==> config.mk <==
export PLATFORM = asap7
export DESIGN_NAME = uart_tx_ctrl_flat
export DESIGN_NICKNAME = d
export VERILOG_FILES = /design/src/rtl/uart_tx_ctrl_if.sv /design/src/rtl/uart_tx_ctrl.sv /design/src/flat_wrapper.sv
export SDC_FILE = /design/constraint.sdc
export NUM_CORES = 1
export LEC_CHECK = 0
export BUFFER_PORTS_ARGS = -buffer_cell BUFx3_ASAP7_75t_R
export CORE_ASPECT_RATIO = 2
export CORE_MARGIN = 1
export CORE_UTILIZATION = 55
export CORNER = TC
export CTS_CLUSTER_SIZE = 16
export DETAILED_ROUTE_END_ITERATION = 8
export PLACE_DENSITY = 0.81
export SKIP_CTS_REPAIR_TIMING = 1
export SLEW_MARGIN = 30
export SYNTH_ARGS = -nofsm -noshare
export SYNTH_HDL_FRONTEND = slang
export SYNTH_SLANG_ARGS = --single-unit
==> constraint.sdc <==
# times in ps, capacitances in fF
create_clock -name clk -period 320 [get_ports clk]
set_input_delay 64 -clock clk [delete_from_list [all_inputs] [get_ports clk]]
set_output_delay 64 -clock clk [all_outputs]
set_load 3 [all_outputs]
==> src/rtl/uart_tx_ctrl_if.sv <==
// Byte-source / serial-line bundle for uart_tx_ctrl.
// The master is the byte source side; the slave is the controller itself.
interface uart_tx_ctrl_if #(
    parameter int DATA_BITS = 8
);
    logic [DATA_BITS-1:0] data_in;
    logic                 valid;
    logic                 ready;
    logic                 tx;
    logic                 busy;
    logic                 done;
    logic                 baud_tick;

    modport master (
        output data_in, valid,
        input  ready, tx, busy, done, baud_tick
    );

    modport slave (
        input  data_in, valid,
        output ready, tx, busy, done, baud_tick
    );
endinterface

==> src/rtl/uart_tx_ctrl.sv <==
// UART transmit controller: one frame (start, data LSB first, optional parity, stop)
// per accepted byte, with bit timing from an internal enable-style baud counter.
module uart_tx_ctrl #(
    parameter int CLKS_PER_BIT = 650,
    parameter int DATA_BITS    = 8,
    parameter int PARITY       = 0
) (
    input  logic          clk,
    input  logic          rst,
    uart_tx_ctrl_if.slave bus
);
    localparam int BAUD_W = (CLKS_PER_BIT > 1) ? $clog2(CLKS_PER_BIT) : 1;
    localparam int BIT_W  = $clog2(DATA_BITS + 1);
    localparam logic [BAUD_W-1:0] BAUD_LAST = BAUD_W'(CLKS_PER_BIT - 1);
    localparam logic [BIT_W-1:0]  BIT_LAST  = BIT_W'(DATA_BITS - 1);

    typedef enum logic [2:0] {
        S_IDLE,
        S_START,
        S_DATA,
        S_PARITY,
        S_STOP
    } state_t;

    state_t               state;
    logic [BAUD_W-1:0]    baud_cnt;
    logic [BIT_W-1:0]     bit_cnt;
    logic [DATA_BITS-1:0] shift;
    logic                 par_bit;
    logic                 tx_r;
    logic                 ready_r;
    logic                 busy_r;
    logic                 done_r;
    logic                 tick;

    function automatic logic parity_of(input logic [DATA_BITS-1:0] d);
        return (PARITY == 2) ? ~(^d) : (^d);
    endfunction

    // Tick is decoded from registered state only, so it is never high in IDLE.
    assign tick = (state != S_IDLE) && (baud_cnt == BAUD_LAST);

    assign bus.tx        = tx_r;
    assign bus.ready     = ready_r;
    assign bus.busy      = busy_r;
    assign bus.done      = done_r;
    assign bus.baud_tick = tick;

    always_ff @(posedge clk) begin
        if (rst) begin
            state    <= S_IDLE;
            baud_cnt <= '0;
            bit_cnt  <= '0;
            shift    <= '0;
            par_bit  <= 1'b0;
            tx_r     <= 1'b1;
            ready_r  <= 1'b1;
            busy_r   <= 1'b0;
            done_r   <= 1'b0;
        end else begin
            done_r <= 1'b0;
            if (state != S_IDLE) begin
                baud_cnt <= tick ? '0 : baud_cnt + 1'b1;
            end
            case (state)
                S_IDLE: begin
                    // Parity is taken from the byte as accepted, before any shifting.
                    if (bus.valid) begin
                        shift    <= bus.data_in;
                        par_bit  <= parity_of(bus.data_in);
                        bit_cnt  <= '0;
                        baud_cnt <= '0;
                        tx_r     <= 1'b0;
                        ready_r  <= 1'b0;
                        busy_r   <= 1'b1;
                        state    <= S_START;
                    end
                end
                S_START: begin
                    if (tick) begin
                        tx_r  <= shift[0];
                        state <= S_DATA;
                    end
                end
                S_DATA: begin
                    if (tick) begin
                        shift   <= shift >> 1;
                        bit_cnt <= bit_cnt + 1'b1;
                        if (bit_cnt == BIT_LAST) begin
                            if (PARITY != 0) begin
                                tx_r  <= par_bit;
                                state <= S_PARITY;
                            end else begin
                                tx_r  <= 1'b1;
                                state <= S_STOP;
                            end
                        end else begin
                            tx_r <= shift[1];
                        end
                    end
                end
                S_PARITY: begin
                    if (tick) begin
                        tx_r  <= 1'b1;
                        state <= S_STOP;
                    end
                end
                S_STOP: begin
                    if (tick) begin
                        ready_r <= 1'b1;
                        busy_r  <= 1'b0;
                        done_r  <= 1'b1;
                        state   <= S_IDLE;
                    end
                end
                default: state <= S_IDLE;
            endcase
        end
    end
endmodule

==> src/flat_wrapper.sv <==
// flat-port wrapper written by rule: the top's interface ports become plain ports
module uart_tx_ctrl_flat 
#(
    parameter int CLKS_PER_BIT = 650,
    parameter int DATA_BITS    = 8,
    parameter int PARITY       = 0
)
  (clk, rst, bus_data_in, bus_valid, bus_ready, bus_tx, bus_busy, bus_done, bus_baud_tick);
  uart_tx_ctrl_if #(.DATA_BITS(DATA_BITS)) bus_i ();
  input  logic clk;
  input  logic rst;
  input wire logic [$bits(bus_i.data_in)-1:0] bus_data_in;
  input wire logic [$bits(bus_i.valid)-1:0] bus_valid;
  output wire logic [$bits(bus_i.ready)-1:0] bus_ready;
  output wire logic [$bits(bus_i.tx)-1:0] bus_tx;
  output wire logic [$bits(bus_i.busy)-1:0] bus_busy;
  output wire logic [$bits(bus_i.done)-1:0] bus_done;
  output wire logic [$bits(bus_i.baud_tick)-1:0] bus_baud_tick;
  assign bus_i.data_in = bus_data_in;
  assign bus_i.valid = bus_valid;
  assign bus_ready = bus_i.ready;
  assign bus_tx = bus_i.tx;
  assign bus_busy = bus_i.busy;
  assign bus_done = bus_i.done;
  assign bus_baud_tick = bus_i.baud_tick;
  uart_tx_ctrl #(.CLKS_PER_BIT(CLKS_PER_BIT), .DATA_BITS(DATA_BITS), .PARITY(PARITY)) u_core (.clk(clk), .rst(rst), .bus(bus_i));
endmodule
Word-level counts from Yosys, hierarchy flattened
Cells that the tools add are included.
- add/sub/neg operators: 2
- eq/ne operators: 12
- multiplexer cells: 28
- bitwise gates (word level): 1
- reduce and logical (&&, ||, !) cells: 11
- operators with widths (cell ; number):
    2-to-1 mux 10 bit ; 4
    2-to-1 mux 3 bit ; 6
    2-to-1 mux 8 bit ; 2
    case mux 8 bit (2 select lines) ; 1
    case mux 3 bit (5 select lines) ; 1
    adder 10 x 1 -> 10 bit (second input constant) ; 1
    equality test 10 bit (second input constant) ; 1
    inequality test 2 x 1 -> 1 bit (second input constant) ; 5
    2-to-1 mux 1 bit ; 8
    2-to-1 mux 4 bit ; 2
    case mux 4 bit (2 select lines) ; 1
    equality test 3 x 2 -> 1 bit (second input constant) ; 2
    AND reduction 3 bit ; 2
    AND reduction 6 bit ; 1
    AND reduction 5 bit ; 1
    adder 4 x 1 -> 4 bit (second input constant) ; 1
    equality test 4 x 3 -> 1 bit (second input constant) ; 1
    case mux 1 bit (2 select lines) ; 2
    case mux 1 bit (4 select lines) ; 1
    nonzero test 2 bit ; 2
    nonzero test 4 bit ; 1
    equality test 3 x 1 -> 1 bit (second input constant) ; 1
    equality test 3 bit (second input constant) ; 1
    zero test 3 bit ; 1
    other kinds (5) ; 5
- register bits: 29
- input port bits: 11
- output and inout bits: 5
- logic and storage cells: 62

Logic depth before layout (Yosys ltp)
Gate-level depths: netlist of the first run.
- depth in word-level cells: 6
- gate-level depth with buffers: 9
- gate-level depth less buffers: 5

Least setup slack after synthesis of the first run
Ideal clock, no wire load.
- kind: reg2reg
- start: register u_core.state[1]
- end: register u_core.shift[0]
- library setup time: 20.1 ps
- data arrival time: 242.9 ps
- path slack: 57.0 ps
- stages on the path, launching flop included: 9
- buffers on the path: 3
- period minus slack after synthesis: 263.0 ps
- cell sequence: DFFHQNx1 AND3x1 BUFx3 NAND2x2 OA31x2 BUFx6f BUFx6f NAND2x1 OA211x2
- word-level cells in the longest chain between the ends: 4
- ends and longest elaborated chain (what ; RTL line ; RTL):
    start: declaration ; uart_tx_ctrl.sv:25 ; state_t state;
    start signal: assignment ; uart_tx_ctrl.sv:51 ; state <= S_IDLE;
    start signal: assignment ; uart_tx_ctrl.sv:76 ; state <= S_START;
    start signal: assignment ; uart_tx_ctrl.sv:82 ; state <= S_DATA;
    nonzero test 3 bit ; uart_tx_ctrl.sv:41 ; assign tick = (state != S_IDLE) && (baud_cnt == BAUD_LAST);
    logical AND 1 bit ; uart_tx_ctrl.sv:41 ;
    inequality test 2 x 1 -> 1 bit (no line) ; - ;
    AND reduction 3 bit (no line) ; - ;
    end signal: assignment ; uart_tx_ctrl.sv:69 ; shift <= bus.data_in;
    end signal: assignment ; uart_tx_ctrl.sv:87 ; shift <= shift >> 1;
    end: declaration ; uart_tx_ctrl.sv:28 ; logic [DATA_BITS-1:0] shift;
Several ways; a longest one is shown, not always the timed one.
A chain may end at the register's enable or synchronous reset.

Worst setup path in the final report of the first run
- start: register u_core.baud_cnt[0]
- end: output port bus_baud_tick
- word-level cells in the longest chain between the ends: 2
- ends and longest elaborated chain (what ; RTL line ; RTL):
    start: declaration ; uart_tx_ctrl.sv:26 ; logic [BAUD_W-1:0] baud_cnt;
    start signal: assignment ; uart_tx_ctrl.sv:63 ; baud_cnt <= tick ? '0 : baud_cnt + 1'b1;
    equality test 10 bit ; uart_tx_ctrl.sv:41 ;
    logical AND 1 bit ; uart_tx_ctrl.sv:41 ;
    end: declaration ; flat_wrapper.sv:18 ; output wire logic [$bits(bus_i.baud_tick)-1:0] bus_baud_tick;
No other way between the ends.

==> impl_metrics.ini, run 1 <==
[power_and_ir_drop]
p_per_area_mw_per_mm2 = 8460
p_leak_nw = 22.7
irDropWorstVdd_mv = 3.53
power_mw = 0.220

[global_route]
grt_first_pass_wirelength_um = 649
grt_pass1_vias = 1531
overflow = 0
grt_usage_pct = 7.05
grt_max_degree = 20

[placement]
io_buffer_count = 15
gp_congestion = 0.515
dp_hpwl_um = 296
dp.cells = 247
place_area_um2 = 24.4

[clock_tree]
cts_buffer_depth = 2
cts.clk_slew.worst_paths_ps = 29
clock-root-buffer = BUFx2
htreeDepth = 2
cts_made_buffers = 5
tritoncts = done
cts.sinks = 29
worstSkewPairLatency_ps = 50

[die]
die_x_um = 6.46
pin_count = 16
die_h_um = 10.9
rows = 32
coreArea_um2 = 38.3
initial_utilization_pct = 57.2
dieArea_um2 = 70.5

[detailed_routing]
dr_total_vias = 1545
vias_per_cell = 5.90
drtAntennaViolNets = 0
drc = 0
drtIter0Drc = 31
avgRoutedWirePerCell_um = 1.47
drt-total-wl_um = 386
firstDrtPassIters = 3

[cells_and_area]
design_area_um2 = 26.0
area_growth_pct = 18.9
multi_input_area_um2 = 11.6
fin_util_pct = 68.0
layout-drive-gt1-share_pct = 32.8
diodes = 0
register_area_um2 = 8.46
nFillCells = 218
fin_cells = 262
finalNetCount = 208

[yosys]
syn_nets = 184
ys.warnings.count = 1
yosys.cell_types.count = 29
synth_ff_type = DFFHQNx1
ys_async_sr_fraction_pct = 0
syn_inst = 173
ys_seq_area_share_pct = 38.6
synth.ff_latch_count = 29
synth_area_per_cell_um2 = 0.127
syn-cell-area_um2 = 21.9

[worst_hold_path]
holdCritPathClass = in2reg
hold-path-cell-count = 2
hold_end = u_core.bus.busy
worstHoldStart = rst

[timing]
slew_headroom_pct = 73.4
rsz0062_at_grt = no
slew_violations = 0
hold_viol_final = 0
final.setup_skew_ps = 4.47
fin_crit_sh_pct = 95.6
fin_crit_ps = 306
max_freq_mhz = 3270
finalSetupViolCount = 0
hold_ws_ps = 29.3
worst_slew_pin_slew_ps = 85.3

[worst_setup_path]
r2r_start = u_core.state[0]
worstRegToRegCells = 5
critPathCaptureType = output port
worst_ep_arrival_time_ps = 242
r2r_end = u_core.bit_cnt[1]
critPathMaxFanout = 5
crit_path_start_kind = flip-flop
worstSetupPathType = reg2out
rrSetupSlack_ps = 35
required_ps = 256

[flow_run]
drv_cap = 0

[outcome]
outcome = completed
## worst max-delay path, cell delays in order, from the launching register on
cell,delay [ps]
DFFHQNx1,67
INVx1,23
AND4x1,49
AND3x1,30
BUFx3,21
## state kept, by name, summed over array words and instances (netlist names)
signal and cells:
u_core.baud_cnt 10, u_core.bit_cnt 4, u_core.bus.busy 1, u_core.bus.done 1, u_core.bus.ready 1, u_core.bus.tx 1
u_core.shift 8, u_core.state 3
## cells in the final DEF (no fill, tap or decap), drive strengths merged
master | synthesis | routed
AND4 | 6 | 6
OR3 | 9 | 9
OR2 | 2 | 2
AO21 | 10 | 10
OA211 | 8 | 8
OA31 | 1 | 1
INV | 22 | 22
AOI211 | 1 | 1
OR5 | 1 | 1
OA22 | 1 | 1
AO32 | 3 | 3
OAI21 | 8 | 8
AND5 | 4 | 4
AND2 | 9 | 9
AOI21 | 1 | 1
OR4 | 5 | 5
XNOR2 | 3 | 3
BUF | 9 | 34
OA21 | 5 | 5
AND3 | 10 | 10
DFFHQN | 29 | 29
NOR2 | 4 | 4
AO22 | 1 | 1
NAND2 | 21 | 21
## synth_stat cells, types with 2 or more instances
master	number	area, um2
AO21x1	10	0.875
OR4x1	5	0.510
OR3x1	9	0.787
BUFx6f	4	0.583
AND3x1	10	0.875
AO32x1	3	0.350
DFFHQNx1	29	8.46
OAI21x1	8	0.933
BUFx3	2	0.175
AND5x1	4	0.467
OA21x2	5	0.510
INVx1	21	0.919
BUFx2	3	0.219
OA211x2	8	0.933
AND2x2	9	0.787
NAND2x1	20	1.75
XNOR2x2	2	0.321
NOR2x1	4	0.350
AND4x1	6	0.612
OR2x2	2	0.175
## layout make-up
| cell class | instances | area share [%] |
|---|---|---|
| Clock buffer | 8 | 3.08 |
| Inverter | 22 | 3.81 |
| Multi-Input combinational cell | 113 | 44.7 |
| Sequential cell | 29 | 32.5 |
| Tap cell | 64 | 7.17 |
| Timing Repair Buffer | 26 | 8.74 |
## through the flow
stage                     TNS, ps  setup slack (ps)
after CTS                   -3.07             -3.07
after floorplan                 0              57.0
after global placement          0              52.4
after detailed placement        0              44.8
final                           0              13.9
after global routing            0              4.68
## cell families after synthesis
logic type	Yosys count	synth area share, %
AOI/OAI and AO/OA	39	20.1
xor gates and xnor gates	3	2.27
buffers and inverters	31	8.99
DFF	29	38.6
and+or+nand+nor	71	30.0
## worst max path at each step
stage                             startpoint                 to  slack [ps]  cells past startpoint
after floorplan              u_core.state[1]    u_core.shift[0]          57                      8
after global placement       u_core.state[0]  u_core.bit_cnt[1]          52                      5
after detailed placement     u_core.state[0]  u_core.bit_cnt[1]          45                      5
after CTS                 u_core.baud_cnt[5]      bus_baud_tick          -3                      4
after global routing         u_core.state[1]      bus_baud_tick           5                      5
final                     u_core.baud_cnt[0]      bus_baud_tick          14                      4
## power breakdown
group | leakage (nW) | total (mW) | switching [mW] | internal [mW]
logic | 15.3 | 0.0279 | 0.0139 | 0.0139
registers | 6.44 | 0.115 | 0.00336 | 0.111
clock network | 0.921 | 0.0775 | 0.0374 | 0.0402
total | 22.7 | 0.220 | 0.0546 | 0.165
## layer usage
metal,global-route usage (%),vias up,routed length [um]
M1,-,646,-
M3,16.5,56,223
M5,2.40,0,8
M6,0,0,0
M7,0,-,0
M4,2.32,9,25
M2,12.6,834,128
(Power assumes the default switching activity.)
==> run 2, diff against run 1 <==
- ABC_CLOCK_PERIOD_IN_PS: not set -> 320
- CTS_BUF_LIST: not set -> BUFx4_ASAP7_75t_R BUFx8_ASAP7_75t_R
- PLACE_DENSITY: 0.81 -> 0.82
==> impl_metrics.ini, run 2 (synthesized netlist as in run 1, its figures left out) <==
[timing]
slew_violations = 0
slew_headroom_pct = 75.3
max_freq_mhz = 3240
worst_slew_pin_slew_ps = 79.2
rsz0062_at_grt = no
hold_ws_ps = 28.8
setup_tns_ps = 0
finalSetupViolCount = 0
fin_crit_ps = 309
hold_viol_final = 0
final.setup_skew_ps = 2.31
fin_crit_sh_pct = 96.4

[detailed_routing]
avgRoutedWirePerCell_um = 1.52
drt-total-wl_um = 399
vias_per_cell = 5.98
drtIter0Drc = 40
drtAntennaViolNets = 0
dr_total_vias = 1573
wl_m2_um = 122
drc = 0
firstDrtPassIters = 3
wl_m3_um = 240
wl_m4_um = 26

[power_and_ir_drop]
pwr-share-seq_pct = 52.2
p_int_mw = 0.170
p_sw_share_pct = 23.1
comb_power_share_pct = 12.6
p_leak_nw = 23.2
power_mw = 0.221
p_per_area_mw_per_mm2 = 8440
clockPowerShare_pct = 35.1
p_switching_mw = 0.0510
irDropWorstVdd_mv = 2.99

[clock_tree]
htreeDepth = 2
cts_buffer_depth = 2
tritoncts = done
cts_made_buffers = 5
worstSkewPairLatency_ps = 52
cts.clk_slew.worst_paths_ps = 18
clock-root-buffer = BUFx4
cts.sinks = 29

[cells_and_area]
reg_top3 = u_core.baud_cnt: 10 flops, u_core.shift: 8 flops, u_core.bit_cnt: 4 flops
diodes = 0
final_cell_mix = DFFHQNx1, BUFx3, INVx1
finalNetCount = 210
design_area_um2 = 26.2
multi_input_area_um2 = 11.6
area_growth_pct = 19.7
layout-drive-gt1-share_pct = 33.2
top_register = u_core.baud_cnt
final_common_cell = DFFHQNx1
nFillCells = 198
register_area_um2 = 8.46
largest_reg_flops = 10
fin_cells = 263

[global_route]
overflow = 0
grt_first_pass_wirelength_um = 636
grt_pass1_vias = 1491
grt_max_degree = 20
grt_usage_pct = 7.00

[die]
pin_count = 16
coreArea_um2 = 38.3
rows = 32
dieArea_um2 = 70.5
die_x_um = 6.46
initial_utilization_pct = 57.2
die_h_um = 10.9

[worst_setup_path]
crit_path_start_kind = flip-flop
rrSetupSlack_ps = 42
critPathMaxFanout = 5
worstSetupPathType = reg2out
required_ps = 256
worst_ep_arrival_time_ps = 245
critPathCaptureType = output port

[placement]
gp_congestion = 0.526
place_area_um2 = 24.5
io_buffer_count = 15
dp_hpwl_um = 305
dp.cells = 248

[flow_run]
drv_cap = 0

[outcome]
outcome = completed

[worst_hold_path]
holdCritPathClass = in2reg
## run 2: cell types whose count changed in the layout (fill, tap and decap cells not counted)
cell and delta:
BUFx10 -1, BUFx2 -5, BUFx3 +2, BUFx4 +6, BUFx4f -2, BUFx8 +1
## run 2: per-layer routing
layer,global-route usage [%],part of all wire (%)
M6,0,0
M5,2.63,2.5
M3,16.5,60
M4,2.26,6.5
M7,0,0
M2,12.2,31
## run 2: worst paths after layout
kind | from | endpoint | cells after the start
setup reg to reg | u_core.state[0] | u_core.bit_cnt[1] | 5
hold reg to reg | u_core.bus.busy | u_core.bus.busy | 2
hold / removal | rst | u_core.bus.busy | 2
setup / recovery | u_core.baud_cnt[0] | bus_baud_tick | 4
## run 2: cell type report
type | instances | area share [%]
multi-input combinational | 113 | 44.4
sequential | 29 | 32.3
timing repair buffer | 28 | 9.35
tap | 64 | 7.13
inverter | 22 | 3.79
clock buffer | 7 | 3.01
## run 2: worst max-delay path: stages (launching register included)
cell      delay, ps
DFFHQNx1         64
INVx1            24
AND4x1           50
AND3x1           31
BUFx3            22
## run 2: power groups by stage
stage | registers [mW] | clock network, mW | logic [mW]
finish | 0.115 | 0.0777 | 0.0279
global route | 0.116 | 0.0819 | 0.0289
CTS | 0.116 | 0.0783 | 0.0268
detailed placement | 0.119 | 0 | 0.0267
global placement | 0.119 | 0 | 0.0262
floorplan | 0.119 | 0 | 0.0224
## run 2: per-stage QoR
step	setup slack, ps	util (%)
2_1_floorplan	57.0	-
3_3_place_gp	53.0	64.1
3_5_place_dp	45.0	64.1
4_1_cts	-2.92	66.2
5_1_grt	3.65	68.4
6_report	11.4	68.4
==> run 3, diff against run 2 <==
- ABC_AREA: not set -> 1
- BUFFER_PORTS_ARGS: -buffer_cell BUFx3_ASAP7_75t_R -> not set
- DONT_BUFFER_PORTS: not set -> 1
- PLACE_DENSITY: 0.82 -> 0.78
==> impl_metrics.ini, run 3 <==
[outcome]
outcome = completed

[worst_setup_path]
worstPathCellList = NAND3x2, NAND2x1, NOR2x2
required_ps = 256
critPathTopFamily = simple AND/OR/NAND/NOR gates
critPathSlowestCell = DFFHQNx1
max_stage_delay_ps = 78
critPathMaxFanout = 9
critPathCaptureType = output port
crit_path_start_kind = flip-flop
worst_ep_arrival_time_ps = 232
critPathBufInv = 0
worstSetupPathType = reg2out

[flow_run]
drv_cap = 0

[yosys]
ys_async_sr_fraction_pct = 0
syn_nets = 224
syn_inst = 213
synth_ff_type = DFFHQNx1
synth.ff_latch_count = 29
yosys.area.top_type = DFFHQNx1
synth_comb_area_leader = simple AND/OR/NAND/NOR gates
synth_top_area_share_pct = 31.8
synth_simple_gate_area_share_pct = 32.8
yosys-top-cells-count = AO21x1, DFFHQNx1, INVx1
ys.warnings.count = 1
synth_compound_area_share_pct = 25.2
synthAdderAreaFrac_pct = 0
yosys-top-cells-area = DFFHQNx1, AOI21x1, NAND3x1
syn-cell-area_um2 = 26.6
synth_area_per_cell_um2 = 0.125
ys_seq_area_share_pct = 31.8
synthXorXnorAreaFrac_pct = 0.604
yosys.cell_types.count = 26

[timing]
slew_headroom_pct = 77.6
max_freq_mhz = 3380
final.setup_skew_ps = 2.52
rsz0062_at_grt = no
setup_tns_ps = 0
worst_slew_pin_slew_ps = 71.8
finalSetupViolCount = 0
fin_crit_sh_pct = 92.6
hold_viol_final = 0
slew_violations = 0
fin_crit_ps = 296

[detailed_routing]
wl_m2_um = 149
wl_m3_um = 187
drtIter0Drc = 70
dr_total_vias = 1672
drt-total-wl_um = 378
drc = 0
wl_m4_um = 27
firstDrtPassIters = 2
avgRoutedWirePerCell_um = 1.32
vias_per_cell = 5.85
maxUsedRoutingLayer = M5
drtAntennaViolNets = 0

[power_and_ir_drop]
pwr-share-seq_pct = 36.0
power_mw = 0.467
irDropWorstVdd_mv = 11.0
p_sw_share_pct = 42.7
p_switching_mw = 0.199
clockPowerShare_pct = 16.7
p_leak_nw = 22.2
comb_power_share_pct = 47.3
p_int_mw = 0.267
p_per_area_mw_per_mm2 = 16300

[die]
die_x_um = 6.91
initial_utilization_pct = 56.2
dieArea_um2 = 81.8
coreArea_um2 = 47.2
die_h_um = 11.8
rows = 36
pin_count = 16

[global_route]
grt_pass1_vias = 1634
overflow = 0
grt_first_pass_wirelength_um = 672
grt_max_degree = 25
grt_usage_pct = 6.23

[cells_and_area]
fin_util_pct = 60.7
area_growth_pct = 8.01
layout-drive-gt1-share_pct = 13.6
diodes = 0
reg_top3 = u_core.baud_cnt: 10 flops, u_core.shift: 8 flops, u_core.bit_cnt: 4 flops
fin_cells = 286
largest_reg_flops = 10
top_register = u_core.baud_cnt
final_cell_mix = AO21x1, DFFHQNx1, INVx1
finalNetCount = 225

[placement]
dp_hpwl_um = 288
io_buffer_count = 0
gp_congestion = 0.494
dp.cells = 279

[clock_tree]
cts.clk_slew.worst_paths_ps = 19
htreeDepth = 2
cts.sinks = 29
cts_made_buffers = 5
tritoncts = done
clock-root-buffer = BUFx4
worstSkewPairLatency_ps = 53
cts_buffer_depth = 2

[worst_hold_path]
holdCritPathClass = in2reg
-- run 3: cell count changes after synthesis, sizes merged, moves of 4 or more --
cell	delta
AND4	-6
AND5	-4
AO21	+19
AOI21	+22
INV	+7
NAND2	-5
NAND3	+17
NOR2	+18
OA211	-8
OR3	-8
-- run 3: metrics by stage --
step	hold WS, ps	setup WS, ps	area (um2)
floorplan	64.2	36.1	26.6
global placement	60.6	43.2	27.9
detailed placement	60.9	37.5	27.9
CTS	2.46	21.7	28.7
global route	0.754	12.3	28.7
finish	3.03	23.7	28.7
-- run 3: cell type report --
| type | count | area, um2 |
|---|---|---|
| fill | 256 | 18.5 |
| multi-input combinational | 146 | 15.6 |
| sequential | 29 | 8.46 |
| tap | 72 | 2.10 |
| inverter | 29 | 1.39 |
| clock buffer | 7 | 0.787 |
| timing repair buffer | 3 | 0.379 |
-- run 3: routing by layer --
| layer | global-route usage [%] | up-vias |
|---|---|---|
| M7 | 0 | - |
| M6 | 0 | 0 |
| M5 | 2.80 | 0 |
| M4 | 2.05 | 15 |
| M3 | 12.1 | 54 |
| M2 | 13.5 | 899 |
| M1 | - | 704 |
-- run 3: worst paths after layout --
kind / startpoint / end / slack, ps / depth (start not counted)
setup / recovery: u_core.state[1] / bus_baud_tick / 24 / 3
hold / removal: rst / u_core.bus.busy / 3 / 1
setup reg to reg: u_core.state[1] / u_core.baud_cnt[8] / 39 / 6
hold reg to reg: u_core.bus.busy / u_core.bus.busy / 65 / 2
-- run 3: cell families (layout without fill, tap and decap cells) --
| family | count (synthesis) | after routing |
|---|---|---|
| flip-flops | 29 | 29 |
| AO/OA/AOI/OAI | 65 | 65 |
| XOR/XNOR | 1 | 1 |
| buffers and inverters | 38 | 39 |
| AND/OR/NAND/NOR | 80 | 80 |
-- run 3: power by group through the flow --
stage | Sequential, mW | Clock [mW] | Combinational [mW]
2_1_floorplan | 0.167 | 0 | 0.240
3_3_place_gp | 0.172 | 0 | 0.219
3_5_place_dp | 0.172 | 0 | 0.221
4_1_cts | 0.168 | 0.0790 | 0.221
5_1_grt | 0.170 | 0.0822 | 0.231
6_report | 0.168 | 0.0780 | 0.221
-- run 3: worst reg2reg max path, delay by kind of cell, from the launching register on --
kind	cells	stage delay (ps)
and+or+nand+nor	3	118
buffers and inverters	2	56
DFF	1	78
AOI/OAI and AO/OA	1	16
